**src/rtl/data_stack_pkg.sv**
```systemverilog
// Shared definitions for the data_stack operand stack: stack-effect codes on i_se.
// Code 7 (ROT) is only decoded when DATA_STACK_ROT_EN is defined; otherwise it acts as NONE.
package data_stack_pkg;

  typedef enum logic [2:0] {
    SE_NONE     = 3'd0,
    SE_DROP     = 3'd1,
    SE_PUSH     = 3'd2,
    SE_RPLC     = 3'd3,
    SE_SWAP     = 3'd4,
    SE_POP_RPLC = 3'd5,
    SE_DUP      = 3'd6,
    SE_ROT      = 3'd7
  } se_e;

endpackage

```
**src/rtl/lifo_spill.sv**
```systemverilog
// Register-array LIFO holding the stack entries below TOS/NOS.
// Contents are not reset; only the fill count is. Callers guarantee no push when full / pop when empty.
module lifo_spill #(
  parameter int WIDTH   = 8,
  parameter int ENTRIES = 10
) (
  input  logic                             i_clk,
  input  logic                             i_rst_n,
  input  logic                             i_push,
  input  logic                             i_pop,
  input  logic                             i_wr_top,
  input  logic [WIDTH-1:0]                 i_data,
  output logic [WIDTH-1:0]                 o_top,
  output logic [$clog2(ENTRIES+1)-1:0]     o_count,
  output logic                             o_full,
  output logic                             o_empty
);

  localparam int CW = $clog2(ENTRIES + 1);
  localparam int AW = (ENTRIES > 1) ? $clog2(ENTRIES) : 1;
  localparam logic [CW-1:0] ENTRIES_V = CW'(ENTRIES);

  logic [WIDTH-1:0] mem_q [ENTRIES];
  logic [CW-1:0]    count_q, count_d;
  logic [AW-1:0]    wr_idx, rd_idx;

  assign wr_idx  = AW'(count_q);
  assign rd_idx  = AW'(count_q - CW'(1));
  assign o_empty = (count_q == '0);
  assign o_full  = (count_q == ENTRIES_V);
  assign o_count = count_q;
  assign o_top   = o_empty ? '0 : mem_q[rd_idx];

  always_comb begin
    count_d = count_q;
    if (i_push && !o_full)
      count_d = count_q + CW'(1);
    else if (i_pop && !o_empty)
      count_d = count_q - CW'(1);
  end

  always_ff @(posedge i_clk or negedge i_rst_n) begin
    if (!i_rst_n) count_q <= '0;
    else          count_q <= count_d;
  end

  // Write-top rewrites the current top in place (used by ROT); push has priority.
  always_ff @(posedge i_clk) begin
    if (i_push && !o_full)
      mem_q[wr_idx] <= i_data;
    else if (i_wr_top && !o_empty)
      mem_q[rd_idx] <= i_data;
  end

endmodule

```
**src/rtl/data_stack.sv**
```systemverilog
// Operand stack upstream of the ALU: TOS/NOS registers, spill LIFO, legality decode, sticky error.
// Define DATA_STACK_ROT_EN to enable code 7 ROT (a b c -> b c a); otherwise code 7 is NONE.
module data_stack
  import data_stack_pkg::*;
#(
  parameter int WIDTH = 8,
  parameter int DEPTH = 12
) (
  input  logic                         i_clk,
  input  logic                         i_rst_n,
  input  logic [2:0]                   i_se,
  input  logic [WIDTH-1:0]             i_data,
  output logic [WIDTH-1:0]             o_tos,
  output logic [WIDTH-1:0]             o_nos,
  output logic [$clog2(DEPTH+1)-1:0]   o_depth,
  output logic                         o_empty,
  output logic                         o_full,
  output logic                         o_err
);

  localparam int DW  = $clog2(DEPTH + 1);
  localparam int SE  = DEPTH - 2;
  localparam int SCW = $clog2(SE + 1);
  localparam logic [DW-1:0] DEPTH_V = DW'(DEPTH);

  logic [WIDTH-1:0] tos_q, tos_d, nos_q, nos_d;
  logic [DW-1:0]    depth_q, depth_d;
  logic             err_q, err_d;

  logic             sp_push, sp_pop, sp_wr;
  logic [WIDTH-1:0] sp_wdata, sp_top;
  logic [SCW-1:0]   sp_cnt;
  logic             sp_full, sp_empty;
  logic             ge1, ge2;
  se_e              se;

  lifo_spill #(
    .WIDTH   (WIDTH),
    .ENTRIES (SE)
  ) u_spill (
    .i_clk    (i_clk),
    .i_rst_n  (i_rst_n),
    .i_push   (sp_push),
    .i_pop    (sp_pop),
    .i_wr_top (sp_wr),
    .i_data   (sp_wdata),
    .o_top    (sp_top),
    .o_count  (sp_cnt),
    .o_full   (sp_full),
    .o_empty  (sp_empty)
  );

  assign se  = se_e'(i_se);
  assign ge1 = (depth_q >= DW'(1));
  assign ge2 = (depth_q >= DW'(2));

  // Spill is full exactly when the whole stack is full, since it only fills once TOS/NOS are occupied.
  always_comb begin
    tos_d    = tos_q;
    nos_d    = nos_q;
    depth_d  = depth_q;
    err_d    = err_q;
    sp_push  = 1'b0;
    sp_pop   = 1'b0;
    sp_wr    = 1'b0;
    sp_wdata = nos_q;
    case (se)
      SE_DROP: begin
        if (ge1) begin
          tos_d   = nos_q;
          nos_d   = sp_top;
          sp_pop  = !sp_empty;
          depth_d = depth_q - DW'(1);
        end else err_d = 1'b1;
      end
      SE_PUSH: begin
        if (!sp_full) begin
          sp_push = ge2;
          nos_d   = tos_q;
          tos_d   = i_data;
          depth_d = depth_q + DW'(1);
        end else err_d = 1'b1;
      end
      SE_RPLC: begin
        if (ge1) tos_d = i_data;
        else     err_d = 1'b1;
      end
      SE_SWAP: begin
        if (ge2) begin
          tos_d = nos_q;
          nos_d = tos_q;
        end else err_d = 1'b1;
      end
      SE_POP_RPLC: begin
        if (ge2) begin
          tos_d   = i_data;
          nos_d   = sp_top;
          sp_pop  = (sp_cnt != '0);
          depth_d = depth_q - DW'(1);
        end else err_d = 1'b1;
      end
      SE_DUP: begin
        if (ge1 && !sp_full) begin
          sp_push = ge2;
          nos_d   = tos_q;
          depth_d = depth_q + DW'(1);
        end else err_d = 1'b1;
      end
      SE_ROT: begin
`ifdef DATA_STACK_ROT_EN
        if (!sp_empty) begin
          tos_d = sp_top;
          nos_d = tos_q;
          sp_wr = 1'b1;
        end else err_d = 1'b1;
`endif
      end
      default: ;
    endcase
  end

  always_ff @(posedge i_clk or negedge i_rst_n) begin
    if (!i_rst_n) begin
      tos_q   <= '0;
      nos_q   <= '0;
      depth_q <= '0;
      err_q   <= 1'b0;
    end else begin
      tos_q   <= tos_d;
      nos_q   <= nos_d;
      depth_q <= depth_d;
      err_q   <= err_d;
    end
  end

  assign o_tos   = tos_q;
  assign o_nos   = nos_q;
  assign o_depth = depth_q;
  assign o_empty = (depth_q == '0);
  assign o_full  = (depth_q == DEPTH_V);
  assign o_err   = err_q;

endmodule

```
**config.mk**
```make
export PLATFORM = ihp-sg13g2
export DESIGN_NAME = data_stack
export DESIGN_NICKNAME = d
export VERILOG_FILES = /design/src/rtl/data_stack_pkg.sv /design/src/rtl/lifo_spill.sv /design/src/rtl/data_stack.sv
export SDC_FILE = /design/constraint.sdc
export NUM_CORES = 1
export LEC_CHECK = 0
export BUFFER_PORTS_ARGS = -buffer_cell sg13g2_buf_1
export CORE_UTILIZATION = 61
export CTS_BUF_LIST = sg13g2_buf_8
export CTS_CLUSTER_DIAMETER = 80
export DETAILED_ROUTE_END_ITERATION = 7
export GPL_TIMING_DRIVEN = 0
export PLACE_DENSITY = 0.84
export SLEW_MARGIN = 40
export SYNTH_ARGS = -nofsm -noshare
export SYNTH_HDL_FRONTEND = slang
export SYNTH_HIERARCHICAL = 1
export SYNTH_SLANG_ARGS = --single-unit
```
**constraint.sdc**
```tcl
create_clock -name i_clk -period 2.4 [get_ports i_clk]
set_input_delay 0.24 -clock i_clk [delete_from_list [all_inputs] [get_ports i_clk]]
set_output_delay 0.24 -clock i_clk [all_outputs]
set_load 0.02 [all_outputs]
```
==> results of run 1 <==
power by group through the flow:
| stage | Combinational [mW] | Sequential, mW | Clock (mW) |
|---|---|---|---|
| after global routing | 1.72 | 3.23 | 1.02 |
| after global placement | 1.43 | 3.20 | 0 |
| after CTS | 1.56 | 3.20 | 0.953 |
| final | 1.58 | 3.19 | 0.946 |
| after detailed placement | 1.54 | 3.22 | 0 |
| after floorplan | 1.04 | 3.24 | 0 |
timing repair:
item                                    CTS  global route
endpoints found under the setup margin   84            44
gates cloned                              0             0
setup buffers                             5             2
pin swaps                                 0             3
gates resized for setup                   7             8
hold buffers                              0             0
cells in the mapped netlist, drive strengths merged:
| cell | n |
|---|---|
| o21ai | 24 |
| or2 | 7 |
| a22oi | 11 |
| inv | 4 |
| mux2 | 130 |
| nand3 | 8 |
| and2 | 5 |
| or3 | 3 |
| nand3b | 5 |
| nor2b | 9 |
| nand2b | 7 |
| nand2 | 23 |
| and3 | 3 |
| tiehi | 1 |
| nor3 | 10 |
| nor4 | 2 |
| a221oi | 9 |
| a21oi | 18 |
| xor2 | 2 |
| mux4 | 5 |
| a21o | 7 |
| nor2 | 11 |
| buf | 36 |
| dfrbpq | 105 |
| tielo | 1 |
| xnor2 | 2 |
| nand4 | 2 |
logic make-up after synthesis:
family                    count (synthesis)  share of synthesized area [%]
and+or+nand+nor                          95                           8.97
buffers and inverters                    40                           4.22
other                                     2                          0.148
muxes                                   135                           26.2
AOI/OAI and AO/OA                        69                           7.45
DFF                                     105                           52.5
xor gates and xnor gates                  4                          0.592
worst max path at each step:
stage	end	slack (ns)	cells past startpoint
after floorplan	u_spill/mem_q[1][3]	0.68	12
after detailed placement	u_spill/mem_q[5][1]	-0.42	16
after global placement	u_spill/mem_q[5][1]	0.26	12
final	u_spill/mem_q[1][6]	0.13	17
after CTS	u_spill/mem_q[9][1]	0.03	17
after global routing	u_spill/mem_q[5][6]	0.02	17
metrics by stage:
step | util [%] | hold WS [ns] | setup WS, ns
final | 72.7 | 0.275 | 0.134
after global routing | 72.7 | 0.273 | 0.0168
after CTS | 72.4 | 0.256 | 0.0255
after detailed placement | 69.1 | 0.298 | -0.425
after global placement | 67.6 | 0.286 | 0.258
after floorplan | - | 0.297 | 0.681
per-layer routing:
metal / track usage (%) / vias to the layer above / wire length, um
Metal2: 24.4 / 1816 / 9060
Metal3: 13.8 / 145 / 7400
Metal5: 0 / - / 0
Metal4: 0.764 / 0 / 1150
Metal1: - / 1984 / -
registers in the layout (all words and copies together) (netlist names):
| name | flops |
|---|---|
| o_err | 1 |
| o_tos | 8 |
| u_spill/o_count | 4 |
| u_spill/mem_q | 80 |
| o_nos | 8 |
| o_depth | 4 |
worst max-delay path, delay by kind of cell, from the launching register on:
| kind | cells | cell delay [ns] |
|---|---|---|
| compound gates | 1 | 0.11 |
| buf+inv | 9 | 1.04 |
| simple gates | 6 | 0.66 |
| mux | 1 | 0.14 |
| flops | 1 | 0.20 |
cell type report:
cell class              count  area share [%]
tie cells                  84            5.32
inverters                   4           0.190
clock inverters             7           0.333
multi-input cells         303            37.1
plain buffers              36            3.57
flip-flops and latches    105            44.9
clock buffers              17            3.50
repair buffers             73            5.07
==> flow_summary.json, run 1 <==
{
  "fill_cells": 662,
  "grt_pass1_wl_um": 27900,
  "critPathMaxStageDelay_ns": 0.20,
  "hold-path-cell-count": 4,
  "r2r_end": "u_spill/mem_q[1][6]",
  "clockBufferDepth": 2,
  "cpMostUsedCell": "buf_2",
  "ant_nets": 0,
  "reg2regPathDepth": 17,
  "taps": 0,
  "setup_viol_count_final": 0,
  "path_cells": "buf_8 > buf_2 > buf_4 > buf_4 > buf_2 > buf_4 > nor2b_1 > and2_1 > or2_1 > nor2_2 > buf_2 > buf_2 > nand3b_1 > o21ai_1 > nand2_2 > buf_2 > mux2_1",
  "p_sw_share_pct": 24.8,
  "overflow": 0,
  "wl_per_cell_um": 28.0,
  "p_switching_mw": 1.42,
  "core_area_um2": 15700,
  "grt_max_degree": 17,
  "register_area_um2": 5140,
  "finalClockSkew_ns": 0.00385,
  "clk_pin_slew_ns": 0.03,
  "setup.worst_path.class": "reg -> reg",
  "place_congestion": 0.436,
  "routed_wl_um": 17600,
  "die_h_um": 162,
  "p_per_area_nw_per_um2": 500,
  "slew_headroom_pct": 86.7,
  "fin_cells": 629,
  "power_mw": 5.72,
  "cap_violations": 0,
  "crit_path_start": "u_spill/o_count[0]",
  "start_kind": "flop",
  "grt_antenna_before_repair": 0,
  "drtIter0Drc": 278,
  "multi_input_area_um2": 4250,
  "regToRegStartpoint": "u_spill/o_count[0]",
  "vias_per_cell": 6.27,
  "clkPwrFrac_pct": 16.5,
  "hold_viol_final": 0,
  "setup_tns_ns": 0,
  "grt_pass1_vias": 4033,
  "yosysUniqueCellTypes": 36,
  "htreeDepth": 4,
  "fin_area_um2": 11400,
  "die_area_um2": 26200,
  "yosysWarnings": 4,
  "hold_path_end": "o_depth[3]",
  "p_leak_nw": 343,
  "cts_root_buf": "buf_8",
  "critPathArrivalTime_ns": 2.38,
  "hold_path.class": "in -> reg",
  "period_share_pct": 94.4,
  "most-common-layout-cells": "mux2_1 (121), dfrbpq_1 (105), tiehi (80), buf_1 (79), o21ai_1 (24)",
  "min_period_ns": 2.27,
  "p_comb_share_pct": 27.7,
  "synth.area.top_cells": "dfrbpq_1 (52%), mux2_1 (22%), o21ai_1 (2.2%), mux4_1 (1.9%), mux2_2 (1.8%)",
  "cts_buffers": 17,
  "netlist_instances": 450,
  "rows": 33,
  "yosysTopAreaCell": "dfrbpq_1",
  "drv_fanout": 1,
  "ios": 36,
  "synth-seq-cells": 105,
  "cts_tree": "done",
  "cp_max_fo": 8,
  "violations": "fanout limit",
  "clk_latency_ns": 0.23,
  "drv_slew": 0,
  "die_w_um": 162,
  "dpl_cell_area_um2": 10900,
  "hp-start": "i_se[1]",
  "firstDrtPassIters": 4,
  "worstSetupEndpointType": "flop",
  "numClockSinks": 105,
  "io_buffers": 33,
  "initial_core_util_pct": 62.3,
  "vdd_drop_max_mv": 10.5,
  "syn_to_final_growth_pct": 16.7,
  "tightestPinTransition_ns": 0.335,
  "p_int_mw": 4.31,
  "critPathSlowestCell": "dfrbpq_1",
  "syn_area_um2": 9810,
  "layout.nets": 637,
  "max_freq_ghz": 0.441,
  "dp_hpwl_um": 13700,
  "cp.required_ns": 2.51,
  "yosys.area.top_type_share_pct": 52.5,
  "routed-via-count": 3945,
  "placed_cells_incl_taps": 598,
  "synth-seq-area-share_pct": 52.5,
  "route.detailed.drc": 0,
  "status": "finished with violations",
  "insertedDiodeCount": 0,
  "avgSynthCellArea_um2": 21.8,
  "rsz0062_at_grt": "no",
  "rrSetupSlack_ns": 0.13,
  "globalRouteTotalUtil_pct": 9.41,
  "pwr-share-seq_pct": 55.8,
  "drive_above_1_share_pct": 11.0,
  "layout_commonest_cell": "mux2_1"
}
Note: power is estimated with default switching activity, not from simulation.
==> run 2: changes to the inputs <==
--- a/config.mk
+++ b/config.mk
@@ -6,12 +6,13 @@
 export NUM_CORES = 1
 export LEC_CHECK = 0
 export BUFFER_PORTS_ARGS = -buffer_cell sg13g2_buf_1
-export CORE_UTILIZATION = 61
+export CORE_UTILIZATION = 55
 export CTS_BUF_LIST = sg13g2_buf_8
 export CTS_CLUSTER_DIAMETER = 80
 export DETAILED_ROUTE_END_ITERATION = 7
 export GPL_TIMING_DRIVEN = 0
-export PLACE_DENSITY = 0.84
+export PLACE_DENSITY = 0.77
+export REMOVE_ABC_BUFFERS = 1
 export SLEW_MARGIN = 40
 export SYNTH_ARGS = -nofsm -noshare
 export SYNTH_HDL_FRONTEND = slang
==> flow_summary.json, run 2 (synthesis gave the netlist of run 1 again) <==
{
  "path_cells": "buf_1 > buf_1 > nor2b_1 > and2_1 > or2_1 > nor2_1 > buf_1 > buf_1 > nand2b_1 > nand2_1 > nand3_1 > buf_4 > mux2_1",
  "io_buffers": 35,
  "routed-via-count": 3905,
  "largest_register_ffs": 80,
  "fin_cells": 615,
  "insertedDiodeCount": 0,
  "path_delay_family": "buffers and inverters",
  "critPathMaxStageDelay_ns": 0.24,
  "regMostFlops": "u_spill/mem_q",
  "overflow": 0,
  "metal2_length_um": 9020,
  "grt_pass1_wl_um": 27100,
  "crit_path_start": "u_spill/o_count[1]",
  "finalClockSkew_ns": 0.00465,
  "place_congestion": 0.460,
  "clk_latency_ns": 0.23,
  "violations": "fanout limit",
  "cpMostUsedCell": "buf_1",
  "initial_core_util_pct": 57.4,
  "hold_viol_final": 0,
  "critPathSlowestCell": "buf_1",
  "firstDrtPassIters": 4,
  "cap_violations": 0,
  "syn_to_final_growth_pct": 14.5,
  "routed_wl_um": 17400,
  "critPathArrivalTime_ns": 2.39,
  "rows": 34,
  "start_kind": "flop",
  "tightestPinTransition_ns": 0.610,
  "hold_path_end": "o_depth[3]",
  "status": "finished with violations",
  "dpl_cell_area_um2": 10600,
  "cts_tree": "done",
  "route.detailed.drc": 0,
  "hold-path-cell-count": 4,
  "globalRouteTotalUtil_pct": 8.41,
  "path_buf_inv": 5,
  "wl_metal3_um": 7690,
  "grt.metal2_usage_pct": 21.3,
  "timing.hold.ws_ns": 0.286,
  "cp.required_ns": 2.51,
  "busiest_layer": "Metal2",
  "cts_buffers": 17,
  "hold_path.class": "in -> reg",
  "grt_pass1_vias": 4061,
  "hp-start": "i_se[1]",
  "layout.nets": 623,
  "cp_max_fo": 8,
  "ant_nets": 0,
  "setup.worst_path.class": "reg -> reg",
  "die_area_um2": 28400,
  "r2r_end": "u_spill/mem_q[6][4]",
  "core_area_um2": 17100,
  "drive_above_1_share_pct": 7.48,
  "taps": 0,
  "setup_viol_count_final": 0,
  "drtIter0Drc": 207,
  "htreeDepth": 4,
  "wl_per_cell_um": 28.3,
  "min_period_ns": 2.28,
  "vias_per_cell": 6.35,
  "reg2regPathDepth": 13,
  "vdd_drop_max_mv": 8.30,
  "slew_headroom_pct": 75.7,
  "numClockSinks": 105,
  "most-common-layout-cells": "mux2_1 (121), dfrbpq_1 (105), buf_1 (86), tiehi (80), o21ai_1 (24)",
  "setup_tns_ns": 0,
  "grt_antenna_before_repair": 0,
  "dp_hpwl_um": 13000,
  "period_share_pct": 95.1,
  "layout_commonest_cell": "mux2_1",
  "p_per_area_nw_per_um2": 500,
  "placed_cells_incl_taps": 582,
  "cts_root_buf": "buf_8",
  "ios": 36,
  "fin_area_um2": 11200,
  "grt_use_metal4_pct": 0.112,
  "die_w_um": 169,
  "die_h_um": 169,
  "clockBufferDepth": 2,
  "drv_slew": 0,
  "use_metal3_pct": 13.1,
  "power_mw": 5.62,
  "wl_metal4_um": 656,
  "hold_buffers": 0,
  "clk_pin_slew_ns": 0.04,
  "p_leak_nw": 432,
  "pre_cts_slack_ns": -0.0579,
  "drv_fanout": 1,
  "rrSetupSlack_ns": 0.12,
  "regToRegStartpoint": "u_spill/o_count[1]",
  "grt_max_degree": 17,
  "fin_ws_ns": 0.117,
  "worstSetupEndpointType": "flop",
  "max_freq_ghz": 0.438,
  "fin_util_pct": 65.7
}
## run 2: layout make-up
class                      instances  area (um^2)
clock buffer                      17          401
tie                               84          610
multi-input combinational        303         4240
fill                             798         5860
sequential                       105         5140
clock inverter                     7         38.1
inverter                           4         21.8
timing repair buffer              95          780
## run 2: worst min-delay path: stages
cell	delay (ns)
buf_1	0.07
nand4_1	0.05
a21oi_1	0.07
xor2_1	0.05
## run 2: metal layers
layer	vias up	part of all wire, %
Metal5	-	0.18
Metal4	2	3.8
Metal3	112	44
Metal2	1823	52
Metal1	1968	-
## run 2: worst max path at each step
| stage | slack [ns] | cells past startpoint | end |
|---|---|---|---|
| after detailed placement | -0.06 | 12 | u_spill/mem_q[6][7] |
| after global placement | -0.36 | 8 | u_spill/mem_q[6][3] |
| after floorplan | 0.30 | 8 | u_spill/mem_q[2][0] |
| after global routing | -0.03 | 13 | u_spill/mem_q[6][1] |
| after CTS | 0.07 | 10 | u_spill/mem_q[7][2] |
| final | 0.12 | 13 | u_spill/mem_q[6][4] |
## run 2: what timing repair did
action,4_1_cts,5_1_grt
gates resized for setup,0,1
setup endpoints to repair,16,48
pin swaps,0,1
setup buffers,2,7
## run 2: where the power goes
| group | internal (mW) | switching [mW] |
|---|---|---|
| registers | 3.00 | 0.175 |
| clock network | 0.525 | 0.425 |
| logic | 0.713 | 0.786 |
| total | 4.23 | 1.39 |
==> run 3: changes to the inputs <==
--- a/config.mk
+++ b/config.mk
@@ -6,12 +6,14 @@
 export NUM_CORES = 1
 export LEC_CHECK = 0
 export BUFFER_PORTS_ARGS = -buffer_cell sg13g2_buf_1
-export CORE_UTILIZATION = 55
+export CELL_PAD_IN_SITES_DETAIL_PLACEMENT = 1
+export CELL_PAD_IN_SITES_GLOBAL_PLACEMENT = 1
+export CORE_UTILIZATION = 52
 export CTS_BUF_LIST = sg13g2_buf_8
 export CTS_CLUSTER_DIAMETER = 80
 export DETAILED_ROUTE_END_ITERATION = 7
 export GPL_TIMING_DRIVEN = 0
-export PLACE_DENSITY = 0.77
+export PLACE_DENSITY = 0.84
 export REMOVE_ABC_BUFFERS = 1
 export SLEW_MARGIN = 40
 export SYNTH_ARGS = -nofsm -noshare
==> flow_summary.json, run 3 (synthesis gave the netlist of run 1 again) <==
{
  "status": "finished with violations",
  "violations": "fanout limit",
  "cp.required_ns": 2.51,
  "grt_pass1_wl_um": 30000,
  "cp_max_fo": 8,
  "regMostFlops": "u_spill/mem_q",
  "p_per_area_nw_per_um2": 504,
  "fin_util_pct": 62.1,
  "metal2_length_um": 10300,
  "placed_cells_incl_taps": 581,
  "slew_headroom_pct": 72.2,
  "ios": 36,
  "start_kind": "flop",
  "finalClockSkew_ns": 0.00611,
  "route.detailed.drc": 0,
  "wl_metal4_um": 427,
  "fin_ws_ns": 0.161,
  "overflow": 0,
  "path_buf_inv": 4,
  "clockBufferDepth": 2,
  "drive_above_1_share_pct": 7.32,
  "most-common-layout-cells": "mux2_1 (121), dfrbpq_1 (105), buf_1 (86), tiehi (80), o21ai_1 (24)",
  "rows": 35,
  "layout.nets": 623,
  "grt_antenna_before_repair": 0,
  "drv_fanout": 1,
  "tightestPinTransition_ns": 0.697,
  "cts_root_buf": "buf_8",
  "crit_path_start": "u_spill/o_count[3]",
  "dp_hpwl_um": 14000,
  "timing.hold.ws_ns": 0.298,
  "power_mw": 5.66,
  "drtIter0Drc": 188,
  "period_share_pct": 93.3,
  "syn_to_final_growth_pct": 14.5,
  "firstDrtPassIters": 4,
  "multi_input_area_um2": 4230,
  "clk_pin_slew_ns": 0.03,
  "setup.worst_path.class": "reg -> reg",
  "regToRegStartpoint": "u_spill/o_count[3]",
  "grt_pass1_vias": 4214,
  "register_area_um2": 5140,
  "ant_nets": 0,
  "htreeDepth": 4,
  "vdd_drop_max_mv": 3.72,
  "largest_register_ffs": 80,
  "p_leak_nw": 431,
  "critPathMaxStageDelay_ns": 0.23,
  "pre_cts_slack_ns": -0.0161,
  "die_h_um": 172,
  "critPathSlowestCell": "nand2_2",
  "place_congestion": 0.449,
  "hold_viol_final": 0,
  "grt_max_degree": 17,
  "taps": 0,
  "cts_buffers": 17,
  "critPathArrivalTime_ns": 2.35,
  "initial_core_util_pct": 54.2,
  "drv_slew": 0,
  "wl_metal3_um": 8230,
  "dpl_cell_area_um2": 10600,
  "wl_per_cell_um": 30.9,
  "core_area_um2": 18100,
  "die_w_um": 172,
  "worstSetupEndpointType": "flop",
  "max_freq_ghz": 0.447,
  "numClockSinks": 105,
  "globalRouteTotalUtil_pct": 9.04,
  "fin_area_um2": 11200,
  "setup_tns_ns": 0,
  "setup_viol_count_final": 0,
  "vias_per_cell": 6.29,
  "routed-via-count": 3866,
  "hp-start": "i_data[0]",
  "insertedDiodeCount": 0,
  "path_delay_family": "simple AND/OR/NAND/NOR gates",
  "hold_path.class": "in -> reg",
  "min_period_ns": 2.24,
  "path_cells": "buf_1 > buf_1 > buf_1 > nor2b_1 > and2_1 > or2_1 > nor2_1 > buf_1 > nand2b_1 > a21oi_2 > nand2_2 > mux2_1",
  "fill_cells": 1114,
  "die_area_um2": 29700,
  "fin_cells": 615,
  "cap_violations": 0,
  "layout_commonest_cell": "mux2_1",
  "cts_tree": "done",
  "cpMostUsedCell": "buf_1",
  "routed_wl_um": 19000,
  "io_buffers": 35,
  "clk_latency_ns": 0.23
}
[run 3: changes by cell type in the layout (fill, tap and decap cells not counted)]
cell | before | now
buf_2 | 2 | 0
and2_2 | 1 | 0
and2_1 | 4 | 5
buf_4 | 3 | 6
buf_8 | 21 | 20
[run 3: report_power, final]
group / internal (mW) / switching, mW
combinational: 0.709 / 0.817
sequential: 3.00 / 0.184
clock: 0.526 / 0.433
[run 3: per-layer routing]
layer	GRT usage, %	share of wire (%)	up-vias
Metal1	-	-	1955
Metal2	23.1	54	1825
Metal3	14.0	43	83
Metal4	0	2.2	3
Metal5	0	0.089	-
[run 3: final timing paths]
kind	end	slack (ns)	cells after the start
min in group asynchronous	o_tos[2]	0.34	2
max reg2reg	u_spill/mem_q[0][6]	0.16	12
min reg2reg	o_err	0.30	2
max in group asynchronous	o_tos[5]	1.43	4
max	u_spill/mem_q[0][6]	0.16	12
min	o_tos[0]	0.30	3
[run 3: what timing repair did]
item / 4_1_cts / 5_1_grt
setup endpoints to repair: 22 / 19
hold buffers: 0 / 0
pin swaps: 1 / 0
hold endpoints to repair: 0 / 0
resized for setup: 0 / 0
setup buffers: 5 / 5
[run 3: worst register-to-register path: stages (launching register included)]
cell	delay, ns
dfrbpq_1	0.17
buf_1	0.13
buf_1	0.21
buf_1	0.20
nor2b_1	0.12
and2_1	0.12
or2_1	0.16
nor2_1	0.10
buf_1	0.20
nand2b_1	0.15
a21oi_2	0.15
nand2_2	0.23
mux2_1	0.19
[run 3: cell type report]
cell class / count / share of cell area (%)
Inverter: 4 / 0.194
Clock inverter: 7 / 0.339
Timing Repair Buffer: 95 / 6.96
Clock buffer: 17 / 3.57
Tie cell: 84 / 5.43
Multi-Input combinational cell: 303 / 37.7
Sequential cell: 105 / 45.8
